**src/rtl/alarm_ctrl.sv**
```systemverilog
// Alarm clock controller: alarm-time editing, display mux, match detection and a
// ring/snooze state machine driving a gated square-wave buzzer.
module alarm_ctrl #(
    parameter int CLK_HZ     = 50_000_000,
    parameter int TONE_HZ    = 2000,
    parameter int RING_SEC   = 60,
    parameter int SNOOZE_SEC = 300
) (
    input  logic       clk,
    input  logic       rst_n,
    input  logic [3:0] e0,
    input  logic [3:0] e1,
    input  logic [3:0] e2,
    input  logic [3:0] e3,
    input  logic       a,
    input  logic       buh,
    input  logic       bum,
    input  logic       en,
    input  logic       stop,
    input  logic       snz,
    output logic [3:0] a0,
    output logic [3:0] a1,
    output logic [3:0] a2,
    output logic [3:0] a3,
    output logic [3:0] s0,
    output logic [3:0] s1,
    output logic [3:0] s2,
    output logic [3:0] s3,
    output logic       buzz,
    output logic       ringing,
    output logic       snoozing
);

    localparam int TONE_DIV = CLK_HZ / (2 * TONE_HZ);
    localparam int TW       = (TONE_DIV > 1) ? $clog2(TONE_DIV) : 1;
    localparam int PW       = (CLK_HZ > 1) ? $clog2(CLK_HZ) : 1;
    localparam int MAX_SEC  = (RING_SEC > SNOOZE_SEC) ? RING_SEC : SNOOZE_SEC;
    localparam int SW       = (MAX_SEC > 1) ? $clog2(MAX_SEC + 1) : 1;

    localparam logic [TW-1:0] TONE_LAST   = TW'(TONE_DIV - 1);
    localparam logic [PW-1:0] PRESC_LAST  = PW'(CLK_HZ - 1);
    localparam logic [PW-1:0] PRESC_HALF  = PW'(CLK_HZ / 2);
    localparam logic [SW-1:0] RING_LAST   = SW'(RING_SEC - 1);
    localparam logic [SW-1:0] SNOOZE_LAST = SW'(SNOOZE_SEC - 1);

    typedef enum logic [1:0] {
        ST_IDLE   = 2'd0,
        ST_RING   = 2'd1,
        ST_SNOOZE = 2'd2
    } state_t;

    function automatic logic [7:0] inc_min(input logic [7:0] v);
        logic [7:0] r;
        r = v;
        if (v[3:0] == 4'd9) begin
            r[3:0] = 4'd0;
            if (v[7:4] == 4'd5) begin
                r[7:4] = 4'd0;
            end else begin
                r[7:4] = v[7:4] + 4'd1;
            end
        end else begin
            r[3:0] = v[3:0] + 4'd1;
        end
        return r;
    endfunction

    function automatic logic [7:0] inc_hour(input logic [7:0] v);
        logic [7:0] r;
        r = v;
        if (v == 8'h23) begin
            r = 8'h00;
        end else if (v[3:0] == 4'd9) begin
            r[3:0] = 4'd0;
            r[7:4] = v[7:4] + 4'd1;
        end else begin
            r[3:0] = v[3:0] + 4'd1;
        end
        return r;
    endfunction

    // Button bit order: {snz, stop, buh, bum}
    logic [3:0]    r_btn_s1, r_btn_s2, r_btn_q;
    logic [3:0]    w_btn_p;
    logic [15:0]   r_edig;
    logic [7:0]    r_ahr, r_amin;
    logic [15:0]   r_sdig;
    logic          r_match_q;
    logic          w_match, w_trigger;
    state_t        r_state, w_next;
    logic [PW-1:0] r_presc;
    logic [SW-1:0] r_sec;
    logic [TW-1:0] r_tone_cnt;
    logic          r_tone;
    logic          w_ring_done, w_snooze_done;
    logic          r_buzz, r_ringing, r_snoozing;

    assign w_btn_p       = r_btn_s2 & ~r_btn_q;
    assign w_match       = (r_edig == {r_ahr, r_amin});
    assign w_trigger     = w_match & ~r_match_q;
    assign w_ring_done   = (r_sec == RING_LAST) && (r_presc == PRESC_LAST);
    assign w_snooze_done = (r_sec == SNOOZE_LAST) && (r_presc == PRESC_LAST);

    // Button synchronizers, edge-detect history and current-time capture
    always_ff @(posedge clk or negedge rst_n) begin
        if (!rst_n) begin
            r_btn_s1  <= 4'd0;
            r_btn_s2  <= 4'd0;
            r_btn_q   <= 4'd0;
            r_edig    <= 16'd0;
            r_match_q <= 1'b0;
        end else begin
            r_btn_s1  <= {snz, stop, buh, bum};
            r_btn_s2  <= r_btn_s1;
            r_btn_q   <= r_btn_s2;
            r_edig    <= {e3, e2, e1, e0};
            r_match_q <= w_match;
        end
    end

    // Alarm time editing; hour and minute fields wrap independently
    always_ff @(posedge clk or negedge rst_n) begin
        if (!rst_n) begin
            r_ahr  <= 8'h06;
            r_amin <= 8'h00;
        end else begin
            if (a && w_btn_p[1]) begin
                r_ahr <= inc_hour(r_ahr);
            end
            if (a && w_btn_p[0]) begin
                r_amin <= inc_min(r_amin);
            end
        end
    end

    // Display register: alarm digits while editing, otherwise current time
    always_ff @(posedge clk or negedge rst_n) begin
        if (!rst_n) begin
            r_sdig <= 16'd0;
        end else begin
            r_sdig <= a ? {r_ahr, r_amin} : r_edig;
        end
    end

    // State register
    always_ff @(posedge clk or negedge rst_n) begin
        if (!rst_n) begin
            r_state <= ST_IDLE;
        end else begin
            r_state <= w_next;
        end
    end

    // Next-state logic; stop/disable/edit-mode take priority over snooze
    always_comb begin
        w_next = r_state;
        case (r_state)
            ST_IDLE: begin
                if (w_trigger && en && !a) begin
                    w_next = ST_RING;
                end else begin
                    w_next = ST_IDLE;
                end
            end
            ST_RING: begin
                if (w_btn_p[2] || !en || a) begin
                    w_next = ST_IDLE;
                end else if (w_btn_p[3]) begin
                    w_next = ST_SNOOZE;
                end else if (w_ring_done) begin
                    w_next = ST_IDLE;
                end else begin
                    w_next = ST_RING;
                end
            end
            ST_SNOOZE: begin
                if (w_btn_p[2] || !en || a) begin
                    w_next = ST_IDLE;
                end else if (w_snooze_done) begin
                    w_next = ST_RING;
                end else begin
                    w_next = ST_SNOOZE;
                end
            end
            default: begin
                w_next = ST_IDLE;
            end
        endcase
    end

    // Duration timer: restarts on every state change so durations are exact
    always_ff @(posedge clk or negedge rst_n) begin
        if (!rst_n) begin
            r_presc <= '0;
            r_sec   <= '0;
        end else if ((w_next != r_state) || (r_state == ST_IDLE)) begin
            r_presc <= '0;
            r_sec   <= '0;
        end else if (r_presc == PRESC_LAST) begin
            r_presc <= '0;
            r_sec   <= r_sec + {{(SW-1){1'b0}}, 1'b1};
        end else begin
            r_presc <= r_presc + {{(PW-1){1'b0}}, 1'b1};
        end
    end

    // Free-running tone divider
    always_ff @(posedge clk or negedge rst_n) begin
        if (!rst_n) begin
            r_tone_cnt <= '0;
            r_tone     <= 1'b0;
        end else if (r_tone_cnt == TONE_LAST) begin
            r_tone_cnt <= '0;
            r_tone     <= ~r_tone;
        end else begin
            r_tone_cnt <= r_tone_cnt + {{(TW-1){1'b0}}, 1'b1};
        end
    end

    // Registered status and buzzer outputs
    always_ff @(posedge clk or negedge rst_n) begin
        if (!rst_n) begin
            r_buzz     <= 1'b0;
            r_ringing  <= 1'b0;
            r_snoozing <= 1'b0;
        end else begin
            r_buzz     <= r_tone && (r_state == ST_RING) && (r_presc < PRESC_HALF);
            r_ringing  <= (r_state == ST_RING);
            r_snoozing <= (r_state == ST_SNOOZE);
        end
    end

    assign {a3, a2} = r_ahr;
    assign {a1, a0} = r_amin;
    assign {s3, s2, s1, s0} = r_sdig;
    assign buzz     = r_buzz;
    assign ringing  = r_ringing;
    assign snoozing = r_snoozing;

endmodule
```
**config.mk**
```make
export PLATFORM = asap7
export DESIGN_NAME = alarm_ctrl
export DESIGN_NICKNAME = d
export VERILOG_FILES = /design/src/rtl/alarm_ctrl.sv
export SDC_FILE = /design/constraint.sdc
export NUM_CORES = 1
export LEC_CHECK = 0
export BUFFER_PORTS_ARGS = -buffer_cell BUFx4_ASAP7_75t_R
export CORE_MARGIN = 1
export CORE_UTILIZATION = 35
export CORNER = BC
export CTS_BUF_LIST = BUFx8_ASAP7_75t_R
export DETAILED_ROUTE_END_ITERATION = 6
export PLACE_DENSITY = 0.62
export SLEW_MARGIN = 0
export SYNTH_ARGS = -nofsm -noshare
export SYNTH_HDL_FRONTEND = slang
export SYNTH_SLANG_ARGS = --single-unit
```
**constraint.sdc**
```tcl
# times in ps, capacitances in fF
create_clock -name clk -period 240 [get_ports clk]
set_clock_uncertainty 10 [all_clocks]
set_input_delay 48 -clock clk [delete_from_list [all_inputs] [get_ports clk]]
set_output_delay 48 -clock clk [all_outputs]
set_load 1 [all_outputs]
```
**asap7_excerpts/config.mk**
```make
# From asap7/config.mk (excerpt)
# The design's config.mk overrides what is set with ?=.
export DONT_USE_CELLS          = *x1p*_ASAP7* *xp*_ASAP7*
export DONT_USE_CELLS          += SDF* ICG*
export PLACE_DENSITY ?= 0.60
export MIN_ROUTING_LAYER       ?= M2
export MIN_CLK_ROUTING_LAYER   ?= M4
export MAX_ROUTING_LAYER       ?= M7
```
**asap7_excerpts/tech.lef**
```lef
# From asap7/lef/asap7_tech_1x_201209.lef (excerpt)
LAYER M1
  TYPE ROUTING ;
  DIRECTION VERTICAL ;
  PITCH 0.036 ;
  WIDTH 0.018 ;
END M1
LAYER M2
  TYPE ROUTING ;
  DIRECTION HORIZONTAL ;
  WIDTH 0.018 ;
  PITCH 0.045 0.036 ;
END M2
LAYER M3
  TYPE ROUTING ;
  DIRECTION VERTICAL ;
  PITCH 0.036 ;
  WIDTH 0.018 ;
END M3
LAYER M4
  TYPE ROUTING ;
  DIRECTION HORIZONTAL ;
  PITCH 0.048 ;
  WIDTH 0.024 ;
END M4
LAYER M5
  TYPE ROUTING ;
  DIRECTION VERTICAL ;
  PITCH 0.048 ;
  WIDTH 0.024 ;
END M5
LAYER M6
  TYPE ROUTING ;
  DIRECTION HORIZONTAL ;
  PITCH 0.064 ;
  WIDTH 0.032 ;
END M6
LAYER M7
  TYPE ROUTING ;
  DIRECTION VERTICAL ;
  PITCH 0.064 ;
  WIDTH 0.032 ;
  TYPE ROUTING ;
  DIRECTION VERTICAL ;
END M7
# From asap7/lef/asap7sc7p5t_28_R_1x_220121a.lef (excerpt)
SITE asap7sc7p5t
  CLASS CORE ;
  SIZE 0.054 BY 0.270 ;
END asap7sc7p5t
```
**asap7_excerpts/setRC.tcl**
```tcl
# From asap7/setRC.tcl (excerpt)
# kohm/um and fF/um, for estimates until the routed wires are extracted.
set_layer_rc -layer M2 -resistance 4.62311E-02 -capacitance 1.84542E-01
set_layer_rc -layer M3 -resistance 3.63251E-02 -capacitance 1.53955E-01
set_layer_rc -layer M4 -resistance 2.03083E-02 -capacitance 1.89434E-01
set_layer_rc -layer M5 -resistance 1.93005E-02 -capacitance 1.71593E-01
set_layer_rc -layer M6 -resistance 1.18619E-02 -capacitance 1.76146E-01
set_layer_rc -layer M7 -resistance 1.25311E-02 -capacitance 1.47030E-01
set_wire_rc -signal -resistance 3.23151E-02 -capacitance 1.73323E-01
set_wire_rc -clock -resistance 5.13971E-02 -capacitance 1.44549E-01
```
**asap7_excerpts/cells.lib**
```liberty
/* Excerpt of the cell library that the flow read, with its values unchanged. Cells: for some kinds
   of gate, the type with the most instances after synthesis (run 1). Some cells of the worst setup
   path after layout (run 1) are included. Some of that path's arcs have their delay table, with
   only the index points near the path's slews and loads. Of an arc's conditions, only those that
   set its delay on the path are kept. All files have the units and conditions of the first. Other
   cells, attributes and tables are omitted. */
/* asap7/lib/NLDM/asap7sc7p5t_INVBUF_RVT_FF_nldm_220122.lib.gz */
library (asap7sc7p5t_INVBUF_RVT_FF_nldm_211120) {
  delay_model : table_lookup;
  capacitive_load_unit (1,ff);
  leakage_power_unit : "1pW";
  time_unit : "1ps";
  voltage_unit : "1V";
  nom_temperature : 0;
  nom_voltage : 0.77;
  operating_conditions (PVT_0P77V_0C) {
    process : 1;
    temperature : 0;
    voltage : 0.77;
  }
  lu_table_template (delay_template_7x7_x1) {
    variable_1 : input_net_transition;
    variable_2 : total_output_net_capacitance;
  }
  cell (BUFx3_ASAP7_75t_R) {
    area : 0.08748;
    pin (Y) {
      direction : output;
      function : "A";
      timing () {
        related_pin : "A";
        timing_sense : positive_unate;
        timing_type : combinational;
        cell_fall (delay_template_7x7_x1) {
          index_1 ("20, 40, 80");
          index_2 ("1.44, 2.88, 5.76");
          values ( \
            "16.8735, 18.4813, 21.196", \
            "21.4569, 23.1935, 26.0286", \
            "27.9178, 29.7985, 32.795" \
          );
        }
      }
    }
    pin (A) {
      direction : input;
      capacitance : 0.693513;
    }
  }
  cell (INVx1_ASAP7_75t_R) {
    area : 0.04374;
    leakage_power () {
      value : 32.6162;
    }
    pin (Y) {
      direction : output;
      function : "!A";
    }
    pin (A) {
      direction : input;
      capacitance : 0.683716;
    }
  }
}
/* asap7/lib/NLDM/asap7sc7p5t_OA_RVT_FF_nldm_211120.lib.gz */
library (asap7sc7p5t_OA_RVT_FF_nldm_211120) {
  lu_table_template (delay_template_7x7_x1) {
    variable_1 : input_net_transition;
    variable_2 : total_output_net_capacitance;
  }
  cell (OA211x2_ASAP7_75t_R) {
    area : 0.11664;
    pin (Y) {
      direction : output;
      function : "(A1 * B * C) + (A2 * B * C)";
      timing () {
        related_pin : "B";
        timing_sense : positive_unate;
        timing_type : combinational;
        when : "(A1 * !A2 * C)";
        cell_rise (delay_template_7x7_x1) {
          index_1 ("5, 10, 20");
          index_2 ("1.44, 2.88");
          values ( \
            "19.9853, 22.859", \
            "21.0047, 23.8775", \
            "23.1398, 26.0131" \
          );
        }
      }
    }
    pin (A1) {
      direction : input;
      capacitance : 0.541166;
    }
    pin (A2) {
      direction : input;
      capacitance : 0.570419;
    }
    pin (B) {
      direction : input;
      capacitance : 0.437017;
    }
    pin (C) {
      direction : input;
      capacitance : 0.447261;
    }
  }
  cell (OAI21x1_ASAP7_75t_R) {
    area : 0.11664;
    pin (Y) {
      direction : output;
      function : "(!A1 * !A2) + (!B)";
      timing () {
        related_pin : "A1";
        timing_sense : negative_unate;
        timing_type : combinational;
        cell_rise (delay_template_7x7_x1) {
          index_1 ("10, 20, 40");
          index_2 ("0.72, 1.44, 2.88");
          values ( \
            "9.12952, 11.0154, 14.7337", \
            "11.6419, 13.9745, 17.9575", \
            "15.0582, 18.0923, 23.2044" \
          );
        }
      }
    }
    pin (A1) {
      direction : input;
      capacitance : 1.23921;
    }
    pin (A2) {
      direction : input;
      capacitance : 1.07892;
    }
    pin (B) {
      direction : input;
      capacitance : 1.37889;
    }
  }
}
/* asap7/lib/NLDM/asap7sc7p5t_SIMPLE_RVT_FF_nldm_211120.lib.gz */
library (asap7sc7p5t_SIMPLE_RVT_FF_nldm_250407) {
  lu_table_template (delay_template_7x7) {
    variable_1 : input_net_transition;
    variable_2 : total_output_net_capacitance;
  }
  cell (NAND2x1_ASAP7_75t_R) {
    area : 0.08748;
    cell_leakage_power : 73.0228;
    leakage_power () {
      value : 73.0228;
    }
    pin (Y) {
      direction : output;
      function : "(!A) + (!B)";
    }
    pin (A) {
      direction : input;
      capacitance : 1.07898;
    }
    pin (B) {
      direction : input;
      capacitance : 1.08055;
    }
  }
  cell (OR4x1_ASAP7_75t_R) {
    area : 0.10206;
    pin (Y) {
      direction : output;
      function : "(A) + (B) + (C) + (D)";
      timing () {
        related_pin : "D";
        timing_sense : positive_unate;
        timing_type : combinational;
        cell_fall (delay_template_7x7) {
          index_1 ("10, 20, 40");
          index_2 ("1.44, 2.88, 5.76");
          values ( \
            "29.148, 33.85, 41.7729", \
            "30.6621, 35.3639, 43.2724", \
            "33.0999, 37.8695, 45.8455" \
          );
        }
      }
    }
    pin (A) {
      direction : input;
      capacitance : 0.65693;
    }
    pin (B) {
      direction : input;
      capacitance : 0.613645;
    }
    pin (C) {
      direction : input;
      capacitance : 0.612334;
    }
    pin (D) {
      direction : input;
      capacitance : 0.630443;
    }
  }
  cell (XNOR2x2_ASAP7_75t_R) {
    area : 0.16038;
    cell_leakage_power : 154.365;
    leakage_power () {
      value : 154.365;
    }
    pin (Y) {
      direction : output;
      function : "(A * B) + (!A * !B)";
    }
    pin (A) {
      direction : input;
      capacitance : 1.08224;
    }
    pin (B) {
      direction : input;
      capacitance : 1.01434;
    }
  }
}
/* asap7/lib/NLDM/asap7sc7p5t_SEQ_RVT_FF_nldm_220123.lib */
library (asap7sc7p5t_SEQ_RVT_FF_nldm_220123) {
  lu_table_template (delay_template_7x7) {
    variable_1 : input_net_transition;
    variable_2 : total_output_net_capacitance;
  }
  cell (DFFASRHQNx1_ASAP7_75t_R) {
    area : 0.37908;
    leakage_power () {
      value : 190.671;
    }
    pin (QN) {
      direction : output;
      function : "IQN";
      timing () {
        related_pin : "CLK";
        timing_sense : non_unate;
        timing_type : rising_edge;
        cell_fall (delay_template_7x7) {
          index_1 ("10, 20");
          index_2 ("1.44, 2.88");
          values ( \
            "41.9779, 48.2945", \
            "44.7739, 51.0991" \
          );
        }
      }
    }
    pin (CLK) {
      direction : input;
      capacitance : 0.503152;
    }
    pin (D) {
      direction : input;
      capacitance : 0.623429;
    }
    pin (RESETN) {
      direction : input;
      capacitance : 0.802909;
    }
    pin (SETN) {
      direction : input;
      capacitance : 1.16446;
    }
    ff (IQN,IQNN) {
      clear : "!SETN";
      clocked_on : "CLK";
      next_state : "!D";
      preset : "!RESETN";
    }
  }
}
```
Word-level counts from Yosys, hierarchy flattened
Index checks and enable logic that the tools add are counted.
- add/subtract/negate cells: 7
- order comparisons: 1
- eq/ne operators: 12
- muxes and demuxes: 18
- bitwise gates (word level): 5
- reductions and logical operators: 18
- operators by type and width (kind ; number):
    $mux 26 ; 2
    $add 26x1->26 const B ; 1
    $eq 26x26->1 const B ; 1
    $lt 26x25->1 const B ; 1
    $mux 9 ; 2
    $add 4x1->4 const B ; 4
    $eq 16x16->1 ; 1
    $mux 16 ; 1
    $mux 4 ; 4
    $add 14x1->14 const B ; 1
    $eq 14x14->1 const B ; 1
    $mux 14 ; 1
    $add 9x1->9 const B ; 1
    $eq 9x6->1 const B ; 1
    $eq 9x9->1 const B ; 1
    $eq 4x4->1 const B ; 2
    $eq 8x6->1 const B ; 1
    $logic_and 1x1->1 ; 8
    $mux 2 ; 4
    $mux 8 ; 1
    $pmux 2 s3 ; 1
    $and 4x4->4 ; 1
    $eq 4x3->1 const B ; 1
    $not 4->4 ; 1
    other kinds (11) ; 18
- flip-flop bits (word level): 116
- output and inout port bits: 35
- word-level logic and storage cells: 79

Longest topological paths before layout
Gate-level depths: netlist (run 1).
- word-level depth: 9
- mapped depth: 8

Worst setup path after synthesis (run 1)
Ideal clock, no wire load.
- path kind: reg-to-reg
- from: register r_presc[0]
- to: register r_sec[6]
- setup time: 14.8 ps
- data arrival time: 215.4 ps
- slack: -0.2 ps
- cell stages (with the launch flop): 9
- clock period less this slack: 240.2 ps
- cells stage by stage: DFFASRHQNx1 -> OR4x1 -> BUFx6f -> OR4x1 -> OR4x1 -> BUFx6f -> BUFx12f -> OAI21x1 -> AND3x2
- cells in the longest elaborated chain, start to end: 9
- elaborated cells on any way between the ends: 13
- classes of those cells: eq/ne (2); mux (7); reduce/logical (4)
- ends and longest elaborated chain (what ; line ; text):
    start: declaration ; 91 ; logic [PW-1:0] r_presc;
    start signal: assignment ; 203 ; r_presc <= r_presc + {{(PW-1){1'b0}}, 1'b1};
    $eq 26x26->1 (*) ; 101, 102, 199 ;
    $logic_and 1x1->1 ; 101 ; assign w_ring_done = (r_sec == RING_LAST) && (r_presc == PRESC_LAST);
    $mux 1 ; 170 ; end else if (w_ring_done) begin
    $mux 2 ; 168 ; end else if (w_btn_p[3]) begin
    $mux 2 ; 166 ; if (w_btn_p[2] || !en || a) begin
    $pmux 2 s3 ; 157 ; case (r_state)
    $ne 2x2->1 ; 196 ; end else if ((w_next != r_state) || (r_state == ST_IDLE)) begin
    $logic_or 1x1->1 ; 196 ;
    $mux 9 or $reduce_bool 2->1 (tied branches) ; - ;
    end signal: assignment ; 201 ; r_sec <= r_sec + {{(SW-1){1'b0}}, 1'b1};
    end: declaration ; 92 ; logic [SW-1:0] r_sec;
Mark *: on every way between the ends. The rest lies on a longest branch, timed or not.
A chain may end at the register's enable or synchronous reset.

Worst setup path in the final report (run 1)
- from: register r_presc[3]
- to: register r_sec[3]
Same word-level chain as after synthesis.

Cells and area after synthesis (run 1), for the excerpt's cell types
- instances and area (cell ; number ; area (um^2)):
    DFFASRHQNx1 ; 116 ; 43.973
    INVx1 ; 66 ; 2.887
    XNOR2x2 ; 30 ; 4.811
    NAND2x1 ; 30 ; 2.624
    OAI21x1 ; 24 ; 2.799
    OR4x1 ; 18 ; 1.837
    OA211x2 ; 13 ; 1.516
    other types (22) ; 183 ; 18.152
    all cells ; 480 ; 78.601

Cell delays on the worst setup path of the routed design (run 1)
Loads are pin plus wire capacitance. Wire resistance can move a delay away from a plain table lookup.
- path kind: reg-to-reg
- clock arrival at the launching flip-flop: 49.0 ps
- arcs (cell ; timing arc ; edges ; wire delay to the input (ps) ; slew at the input (ps) ; load capacitance (fF) ; arc delay (ps) ; output arrival (ps)):
    DFFASRHQNx1 ; CLK to QN ; rise to fall ; 0.0 ; 12.1 ; 1.77 ; 44.0 ; 93.0
    OR4x1 ; D to Y ; fall to fall ; 0.1 ; 21.2 ; 4.31 ; 39.1 ; 132.2
    OR4x1 ; D to Y ; fall to fall ; 0.5 ; 29.2 ; 1.52 ; 32.0 ; 164.8
    OR4x1 ; D to Y ; fall to fall ; 0.1 ; 14.4 ; 3.79 ; 36.7 ; 201.6
    BUFx3 ; A to Y ; fall to fall ; 0.6 ; 26.8 ; 5.57 ; 22.4 ; 224.6
    OAI21x1 ; A1 to Y ; fall to rise ; 0.6 ; 13.6 ; 0.58 ; 9.6 ; 234.8
    OA211x2 ; B to Y ; rise to rise ; 0.1 ; 11.2 ; 0.82 ; 20.0 ; 254.9
- data arrival time: 255.0 ps
- data required time: 261.8 ps
- slack: 6.8 ps

==> results of run 1 <==
==> repair_timing <==
item | CTS | global route
endpoints found under the setup margin | 0 | 0
endpoints found under the hold margin | 20 | 14
hold buffers | 20 | 14
==> cells by family (layout without fill, tap and decap cells) <==
logic type,Yosys count,count (layout)
AO/OA/AOI/OAI,79,79
XOR/XNOR,39,39
buffers and inverters,82,226
flip-flops,116,116
other,1,116
AND/OR/NAND/NOR,163,163
==> per-stage QoR <==
step | hold WS, ps | total power [uW]
final | 1.408 | 1973
after detailed placement | 21.29 | 1255
after global placement | 21.32 | 1250
after CTS | 3.226 | 1979
after global routing | 0.04095 | 2033
after floorplan | 12.21 | 1059
==> power groups by stage <==
stage | logic, uW | clock network [uW] | registers, uW
6_report | 523 | 720 | 731
5_1_grt | 547 | 749 | 736
4_1_cts | 522 | 726 | 731
3_5_place_dp | 513 | 0 | 742
3_3_place_gp | 511 | 0 | 740
2_1_floorplan | 344 | 0 | 715
==> registers in the layout, indices dropped and copies added, names as in the netlist <==
signal	count
r_state	2
r_match_q	1
r_amin	8
r_btn_q	4
r_tone	1
snoozing	1
r_ahr	8
r_btn_s2	4
r_tone_cnt	14
r_edig	16
ringing	1
buzz	1
r_sdig	16
r_presc	26
r_sec	9
r_btn_s1	4
==> worst max-delay path, cell delays in order (launching register included) <==
cell and delay (ps):
DFFASRHQNx1 44, OR4x1 39, OR4x1 32, OR4x1 37
BUFx3 22, OAI21x1 10, OA211x2 20
==> final timing paths <==
kind / to / slack (ps) / cells past startpoint
setup / recovery: r_sec[3]$_DFFE_PN0P_ / 7 / 6
max in group asynchronous: r_sec[1]$_DFFE_PN0P_ / 136 / 2
setup reg to reg: r_sec[3]$_DFFE_PN0P_ / 7 / 6
hold / removal: r_edig[3]$_DFF_PN0_ / 1 / 1
min in group clk: r_edig[0]$_DFF_PN0_ / 3 / 2
hold reg to reg: r_btn_s2[2]$_DFF_PN0_ / 21 / 1
==> layout by cell type (no fill, tap or decap), drive strengths merged <==
cell type    n
OR4         21
XNOR2       30
AND2        12
BUF        145
OR2          6
NOR2         7
OA31         1
AOI21        3
NAND2       30
AND4         9
TIEHI      116
AOI211       1
DFFASRHQN  116
OR3         32
OAI21       24
OA211       13
OA21        23
AND3        31
AO33         1
AND5         4
CKINVDC      3
XOR2         9
INV         78
AO21        13
OR5         11
==> final cells by class <==
class                   count  area [um^2]  share of cell area (%)
clock inverters            15        2.100                   2.053
multi-input cells         281        30.20                   29.53
clock buffers              17        2.974                   2.909
inverters                  66        2.887                   2.823
well taps                 110        3.208                   3.137
flip-flops and latches    116        43.97                   43.01
tie cells                 116        5.074                   4.962
repair buffers            128        11.84                   11.58
==> per-layer routing <==
metal  GRT usage [%]  wire (um)
M3             13.04        771
M4             2.296        106
M2             14.27        543
M7                 0          0
M6                 0          0
M5             2.393         54
==> impl_metrics.tcl, run 1 <==
set metrics [dict create \
    synth_cell_types 29 \
    yosysTopAreaCellShare_pct 55.95 \
    clockBufferDepth 2 \
    crit_start "r_presc[3]$_DFF_PN0_" \
    worst_setup_path_end_kind "flop" \
    fin_tns_setup_ps 0 \
    p_int_uw 1314 \
    ys_async_sr_fraction_pct 100.0 \
    layout.core_utilization_pct 46.03 \
    netlist_instances 480 \
    drc 0 \
    ir_drop_mv 6.702 \
    path_clk_slew_ps 13 \
    placed_cells 783 \
    num_vias 5349 \
    grt_setup_unrepaired "no" \
    power.share.clock_pct 36.5 \
    viasPerCell 6.300 \
    power_leakage_uw 0.05107 \
    initial_core_util_pct 35.39 \
    switchingPower_uw 659.0 \
    clock-root-buffer "BUFx8" \
    cp.arrival_ps 255 \
    synth_xor_area_share_pct 7.958 \
    synth.avg_cell_area_um2 0.1638 \
    place_area_um2 94.70 \
    fin_crit_sh_pct 97.18 \
    wirelength_um 1476 \
    synthAdderAreaFrac_pct 0 \
    boundaryPins 59 \
    drtPass1Iterations 4 \
    cts_buffers 17 \
    yosys.area.top_type "DFFASRHQNx1" \
    powerDensity_mw_per_mm2 19300 \
    die-area_um2 288.5 \
    core.rowCount 55 \
    synth-simple-area-share_pct 19.40 \
    clock-sinks 116 \
    drive_above_1_share_pct 35.59 \
    fp.dieH_um 16.99 \
    globalplace.congestion 0.5424 \
    yosys-top-cells-count "DFFASRHQNx1 (116), INVx1 (66), NAND2x1 (30), OR3x1 (30), XNOR2x2 (30)" \
    synth_warnings 1 \
    setup_viol 0 \
    p_comb_share_pct 26.5 \
    cts_resized 0 \
    crit_required_ps 262 \
    p_seq_share_pct 37.0 \
    cts_htree_levels 4 \
    finish.instance_area_um2 102.3 \
    worst_slack_ps 6.769 \
    slew_headroom_pct 62.01 \
    critPathLaunchType "flop" \
    worst_pin_slew_ps 121.6 \
    cts_setup_buffers 0 \
    switching_share_pct 33.40 \
    slew_viol_final 0 \
    die_w_um 16.99 \
    dpl.hpwl_um 1105 \
    cts_tree "done" \
    cap_viol_max_count 0 \
    synth_comb_area_leader "simple AND/OR/NAND/NOR gates" \
    area_growth_pct 30.09 \
    layout.cells.non_filler 849 \
    grt-ovfl-total 0 \
    status "finished, final reports clean" \
    synth_area_leaders "DFFASRHQNx1 (56%), XNOR2x2 (6.1%), INVx1 (3.7%)" \
    clock_latency_ps 51 \
    synth_ff_type "DFFASRHQNx1" \
    worst-setup-path-type "flop to flop" \
    fill_cells 1043 \
    pre_cts_ws_ps 13.45 \
    core-area_um2 222.1 \
    synth-seq-cells 116 \
    fmax_ghz 4.288 \
    synth-compound-area-share_pct 11.06 \
    wire_per_inst_um 1.739 \
    synth.most_common_cell "DFFASRHQNx1" \
    period_minus_slack_ps 233.2 \
    hold_violations 0 \
    ys_seq_area_share_pct 55.95 \
    grt_max_degree 57 \
    nNetsFinal 750 \
    worstHoldPathType "primary input to asynchronous set/reset pin" \
    grt_first_pass_wirelength_um 2388 \
    r2r_start "r_presc[3]$_DFF_PN0_" \
    diodes 0 \
    port_buffers 58 \
    grt_use_total_pct 6.513 \
    grt_pass1_vias 5027 \
    critical_path.max_fanout 6 \
    ant_nets 0 \
    initialDrtViolationCount 111 \
    mappedNetlistArea_um2 78.60 \
]
Power figures use the tool's default switching activity.
==> inputs of run 2 (changes only) <==
--- a/config.mk
+++ b/config.mk
@@ -6,6 +6,7 @@
 export NUM_CORES = 1
 export LEC_CHECK = 0
 export BUFFER_PORTS_ARGS = -buffer_cell BUFx4_ASAP7_75t_R
+export CORE_ASPECT_RATIO = 1.2
 export CORE_MARGIN = 1
 export CORE_UTILIZATION = 35
 export CORNER = BC
==> impl_metrics.tcl, run 2 (synthesized netlist as in run 1, its figures left out) <==
set metrics [dict create \
    critical_path.max_fanout 17 \
    wl_m2_um 542 \
    fp.dieH_um 18.42 \
    die_w_um 15.68 \
    grt_setup_unrepaired "no" \
    path_clk_slew_ps 13 \
    critPathLaunchType "flop" \
    wire_per_inst_um 1.738 \
    worst-setup-path-type "flop to flop" \
    fmax_ghz 4.290 \
    port_buffers 58 \
    final_cell_mix "DFFASRHQNx1 (116), TIEHIx1 (116), INVx1 (66)" \
    initialDrtViolationCount 132 \
    dpl.hpwl_um 1115 \
    boundaryPins 59 \
    area_growth_pct 28.42 \
    switchingPower_uw 636.3 \
    cp.arrival_ps 256 \
    fin_tns_setup_ps 0 \
    slew_viol_final 0 \
    pre_cts_ws_ps 6.746 \
    finalPower_uw 1940 \
    cts_setup_buffers 0 \
    largest_register_ffs 26 \
    slew_headroom_pct 57.34 \
    holdPathStages 2 \
    clockBufferDepth 2 \
    r2r_cells 6 \
    layout.core_utilization_pct 45.79 \
    clock_latency_ps 48 \
    wirelength_um 1470 \
    cts_buffers 17 \
    place_area_um2 95.02 \
    dr_wl_m3_um 797 \
    power.share.clock_pct 35.3 \
    wl_m4_um 99 \
    grt_pass1_vias 5165 \
    ir_drop_mv 5.772 \
    worst_setup_path_end_kind "flop" \
    cts_htree_levels 4 \
    core-area_um2 220.5 \
    die-area_um2 288.8 \
    finish.instance_area_um2 100.9 \
    drtPass1Iterations 4 \
    core.rowCount 60 \
    status "finished, final reports clean" \
    globalplace.congestion 0.5500 \
    crit_required_ps 263 \
    initial_core_util_pct 35.65 \
    switching_share_pct 32.80 \
    nNetsFinal 737 \
    fin_crit_sh_pct 97.13 \
    hold_violations 0 \
    p_int_uw 1304 \
    drive_above_1_share_pct 34.44 \
    clock-sinks 116 \
    diodes 0 \
    cts_tree "done" \
    powerDensity_mw_per_mm2 19220 \
    regMostFlops "r_presc" \
    p_seq_share_pct 37.5 \
    setup_viol 0 \
    hold_buffers 20 \
    worstHoldPathType "primary input to flop" \
    num_vias 5206 \
    clock-root-buffer "BUFx8" \
    cap_viol_max_count 0 \
    reg_top3 "r_presc (26), r_edig (16), r_sdig (16)" \
    worst_pin_slew_ps 136.5 \
    viasPerCell 6.154 \
    grt_use_total_pct 6.537 \
    p_comb_share_pct 27.2 \
    cts_resized 0 \
    period_minus_slack_ps 233.1 \
    drc 0 \
    grt_max_degree 61 \
    grt-ovfl-total 0 \
    ant_nets 0 \
    worst_slack_ps 6.889 \
    power_leakage_uw 0.05032 \
    grt_first_pass_wirelength_um 2472 \
]
run 2: changes by cell type in the layout (fill, tap and decap cells not counted), sizes merged:
cell	delta
INV	+2
CKINVDC	-2
BUF	-13
run 2: per-layer routing:
metal	global-route usage [%]	up-vias	part of all wire, %
M1	-	1983	-
M2	13.75	2964	37
M3	14.16	220	54
M4	2.059	39	6.7
M5	1.859	0	2.0
M6	0	0	0
M7	0	-	0
run 2: final cells by class:
cell class              instances  area, um^2
clock buffers                  17       2.974
clock inverters                15       1.487
fillers                      1078       119.5
inverters                      66       2.887
multi-input cells             281       30.20
flip-flops and latches        116       43.97
well taps                     120       3.499
tie cells                     116       5.074
repair buffers                115       10.85
run 2: worst paths after layout:
path / from / to / slack, ps
setup / recovery: r_presc[3]$_DFF_PN0_ / r_sec[0]$_DFFE_PN0P_ / 7
hold / removal: e0[3] / r_edig[3]$_DFF_PN0_ / 5
setup reg to reg: r_presc[3]$_DFF_PN0_ / r_sec[0]$_DFFE_PN0P_ / 7
hold reg to reg: r_btn_s1[2]$_DFF_PN0_ / r_btn_s2[2]$_DFF_PN0_ / 21
max in group asynchronous: rst_n / r_btn_s2[3]$_DFF_PN0_ / 137
min in group asynchronous: rst_n / r_presc[14]$_DFF_PN0_ / 6
run 2: power groups by stage:
stage	Sequential [uW]	Combinational (uW)	Clock, uW
final	728	528	684
after global routing	735	553	719
after CTS	728	534	695
after detailed placement	739	525	0
after global placement	737	523	0
after floorplan	715	344	0
run 2: critical path, cell delays in order (launching register included):
cell	delay [ps]
DFFASRHQNx1	45
OR4x1	38
OR4x1	31
OR4x1	30
BUFx6f	19
XOR2x2	28
AND2x2	14
run 2: per-stage QoR:
step                hold WS, ps  cells
finish                    5.039    846
floorplan                 12.21    595
CTS                       3.839    846
detailed placement        21.39    794
global route              2.302    846
global placement          21.04    794
==> inputs of run 3 (changes only) <==
--- a/config.mk
+++ b/config.mk
@@ -5,14 +5,14 @@
 export SDC_FILE = /design/constraint.sdc
 export NUM_CORES = 1
 export LEC_CHECK = 0
-export BUFFER_PORTS_ARGS = -buffer_cell BUFx4_ASAP7_75t_R
 export CORE_ASPECT_RATIO = 1.2
 export CORE_MARGIN = 1
 export CORE_UTILIZATION = 35
 export CORNER = BC
 export CTS_BUF_LIST = BUFx8_ASAP7_75t_R
 export DETAILED_ROUTE_END_ITERATION = 6
-export PLACE_DENSITY = 0.62
+export DONT_BUFFER_PORTS = 1
+export PLACE_DENSITY = 0.59
 export SLEW_MARGIN = 0
 export SYNTH_ARGS = -nofsm -noshare
 export SYNTH_HDL_FRONTEND = slang
==> impl_metrics.tcl, run 3 (synthesized netlist as in run 1, its figures left out) <==
set metrics [dict create \
    powerDensity_mw_per_mm2 18950 \
    regMostFlops "r_presc" \
    period_minus_slack_ps 233.6 \
    diodes 0 \
    cts_htree_levels 4 \
    status "complete, but fails checks" \
    critPathLaunchType "flop" \
    num_vias 5172 \
    largest_register_ffs 26 \
    dr_wl_m3_um 776 \
    power_leakage_uw 0.04781 \
    slew_headroom_pct -8.825 \
    fill_cells 1061 \
    initialDrtViolationCount 128 \
    ant_nets 0 \
    critPathBufInv 1 \
    reg_top3 "r_presc (26), r_edig (16), r_sdig (16)" \
    grt_use_total_pct 6.374 \
    cp_top_family "simple AND/OR/NAND/NOR gates" \
    ir_drop_mv 4.984 \
    placed_cells 734 \
    fp.dieH_um 18.42 \
    fmax_ghz 4.281 \
    cts_tree "done" \
    fin_tns_setup_ps 0 \
    nNetsFinal 722 \
    hold_violations 1 \
    r2r_cells 6 \
    worst-setup-path-type "flop to flop" \
    path_depth 6 \
    core-area_um2 220.5 \
    fin_crit_sh_pct 97.32 \
    clock_latency_ps 49 \
    wl_m4_um 112 \
    failed_checks "hold timing, slew limit" \
    drtPass1Iterations 4 \
    cp_common_cell "OR4x1" \
    place_area_um2 88.81 \
    cts_buffers 17 \
    worst_pin_slew_ps 348.2 \
    finish.instance_area_um2 98.27 \
    drive_above_1_share_pct 33.19 \
    grt_pass1_vias 5012 \
    layout.cells.non_filler 831 \
    core.rowCount 60 \
    clock-root-buffer "BUFx8" \
    worst_slack_ps 6.431 \
    crit_required_ps 262 \
    slew_viol_final 26 \
    viasPerCell 6.224 \
    cap_viol_max_count 0 \
    wl_m2_um 531 \
    whs_ps -1.955 \
    worst_setup_path_end_kind "flop" \
    grt_first_pass_wirelength_um 2384 \
    wire_per_inst_um 1.758 \
    drc 0 \
    slowest_stage "OR4x2" \
    grt-ovfl-total 0 \
    dpl.hpwl_um 1030 \
    cp.arrival_ps 256 \
    slowest_delay_ps 43 \
    path_clk_slew_ps 11 \
    port_buffers 0 \
    initial_core_util_pct 35.65 \
    finalPower_uw 1862 \
    globalplace.congestion 0.5343 \
    multi_input_area_um2 30.21 \
    worstHoldPathType "primary input to asynchronous set/reset pin" \
    critical_path.max_fanout 16 \
    grt_max_degree 115 \
    final_cell_mix "DFFASRHQNx1 (116), TIEHIx1 (116), INVx1 (66)" \
    setup_viol 0 \
    r2r_setup_slack_ps 6 \
    boundaryPins 59 \
    ff_latch_area_um2 43.97 \
    area_growth_pct 25.02 \
    pre_cts_ws_ps 4.212 \
    die-area_um2 288.8 \
    grt_setup_unrepaired "no" \
    clock-sinks 116 \
    clockBufferDepth 2 \
    wirelength_um 1461 \
    cp_cell_sequence "OR4x2 -> OR4x1 -> OR4x1 -> BUFx6f -> OAI21x1 -> AND3x2" \
    die_w_um 15.68 \
]
-- run 3: final cells by class --
type / count / area share [%]
flip-flops and latches: 116 / 44.75
multi-input cells: 281 / 30.74
repair buffers: 100 / 8.190
tie cells: 116 / 5.163
clock buffers: 21 / 3.739
well taps: 120 / 3.561
inverters: 66 / 2.938
clock inverters: 11 / 0.9199
-- run 3: path summary, 6_finish.rpt --
path                                       startpoint                    end
max in group asynchronous                       rst_n   r_presc[6]$_DFF_PN0_
worst min-delay path                            rst_n    r_sdig[1]$_DFF_PN0_
min in group clk                                e1[1]    r_edig[5]$_DFF_PN0_
worst min register to register  r_btn_s1[1]$_DFF_PN0_  r_btn_s2[1]$_DFF_PN0_
worst max register to register   r_presc[0]$_DFF_PN0_   r_sec[8]$_DFFE_PN0P_
worst max-delay path             r_presc[0]$_DFF_PN0_   r_sec[8]$_DFFE_PN0P_
-- run 3: through the flow --
step                utilization (%)  hold WS, ps
floorplan                         -        12.21
finish                        44.58       -1.955
global placement              40.28        21.11
global route                  44.58       0.7223
CTS                           44.49        1.175
detailed placement            40.28        21.38
-- run 3: routing by layer --
metal,part of all wire (%),global-route usage (%)
M2,36,13.28
M3,53,13.35
M4,7.7,2.728
M5,2.8,1.845
M6,0,0
M7,0,0
-- run 3: repair_timing --
| action | in CTS | in global routing |
|---|---|---|
| setup buffers | 0 | 2 |
| hold endpoints to repair | 134 | 0 |
| setup endpoints to repair | 0 | 11 |
| hold buffers | 63 | 0 |
-- run 3: where the power goes --
| part | switching, uW | total [uW] | internal, uW |
|---|---|---|---|
| sequential | 91.2 | 733 | 642 |
| combinational | 196 | 398 | 203 |
| clock | 313 | 731 | 418 |
-- run 3: worst register-to-register path, stage delays in order (launching register included) --
cell	delay [ps]
DFFASRHQNx1	43
OR4x2	44
OR4x1	33
OR4x1	34
BUFx6f	22
OAI21x1	13
AND3x2	21
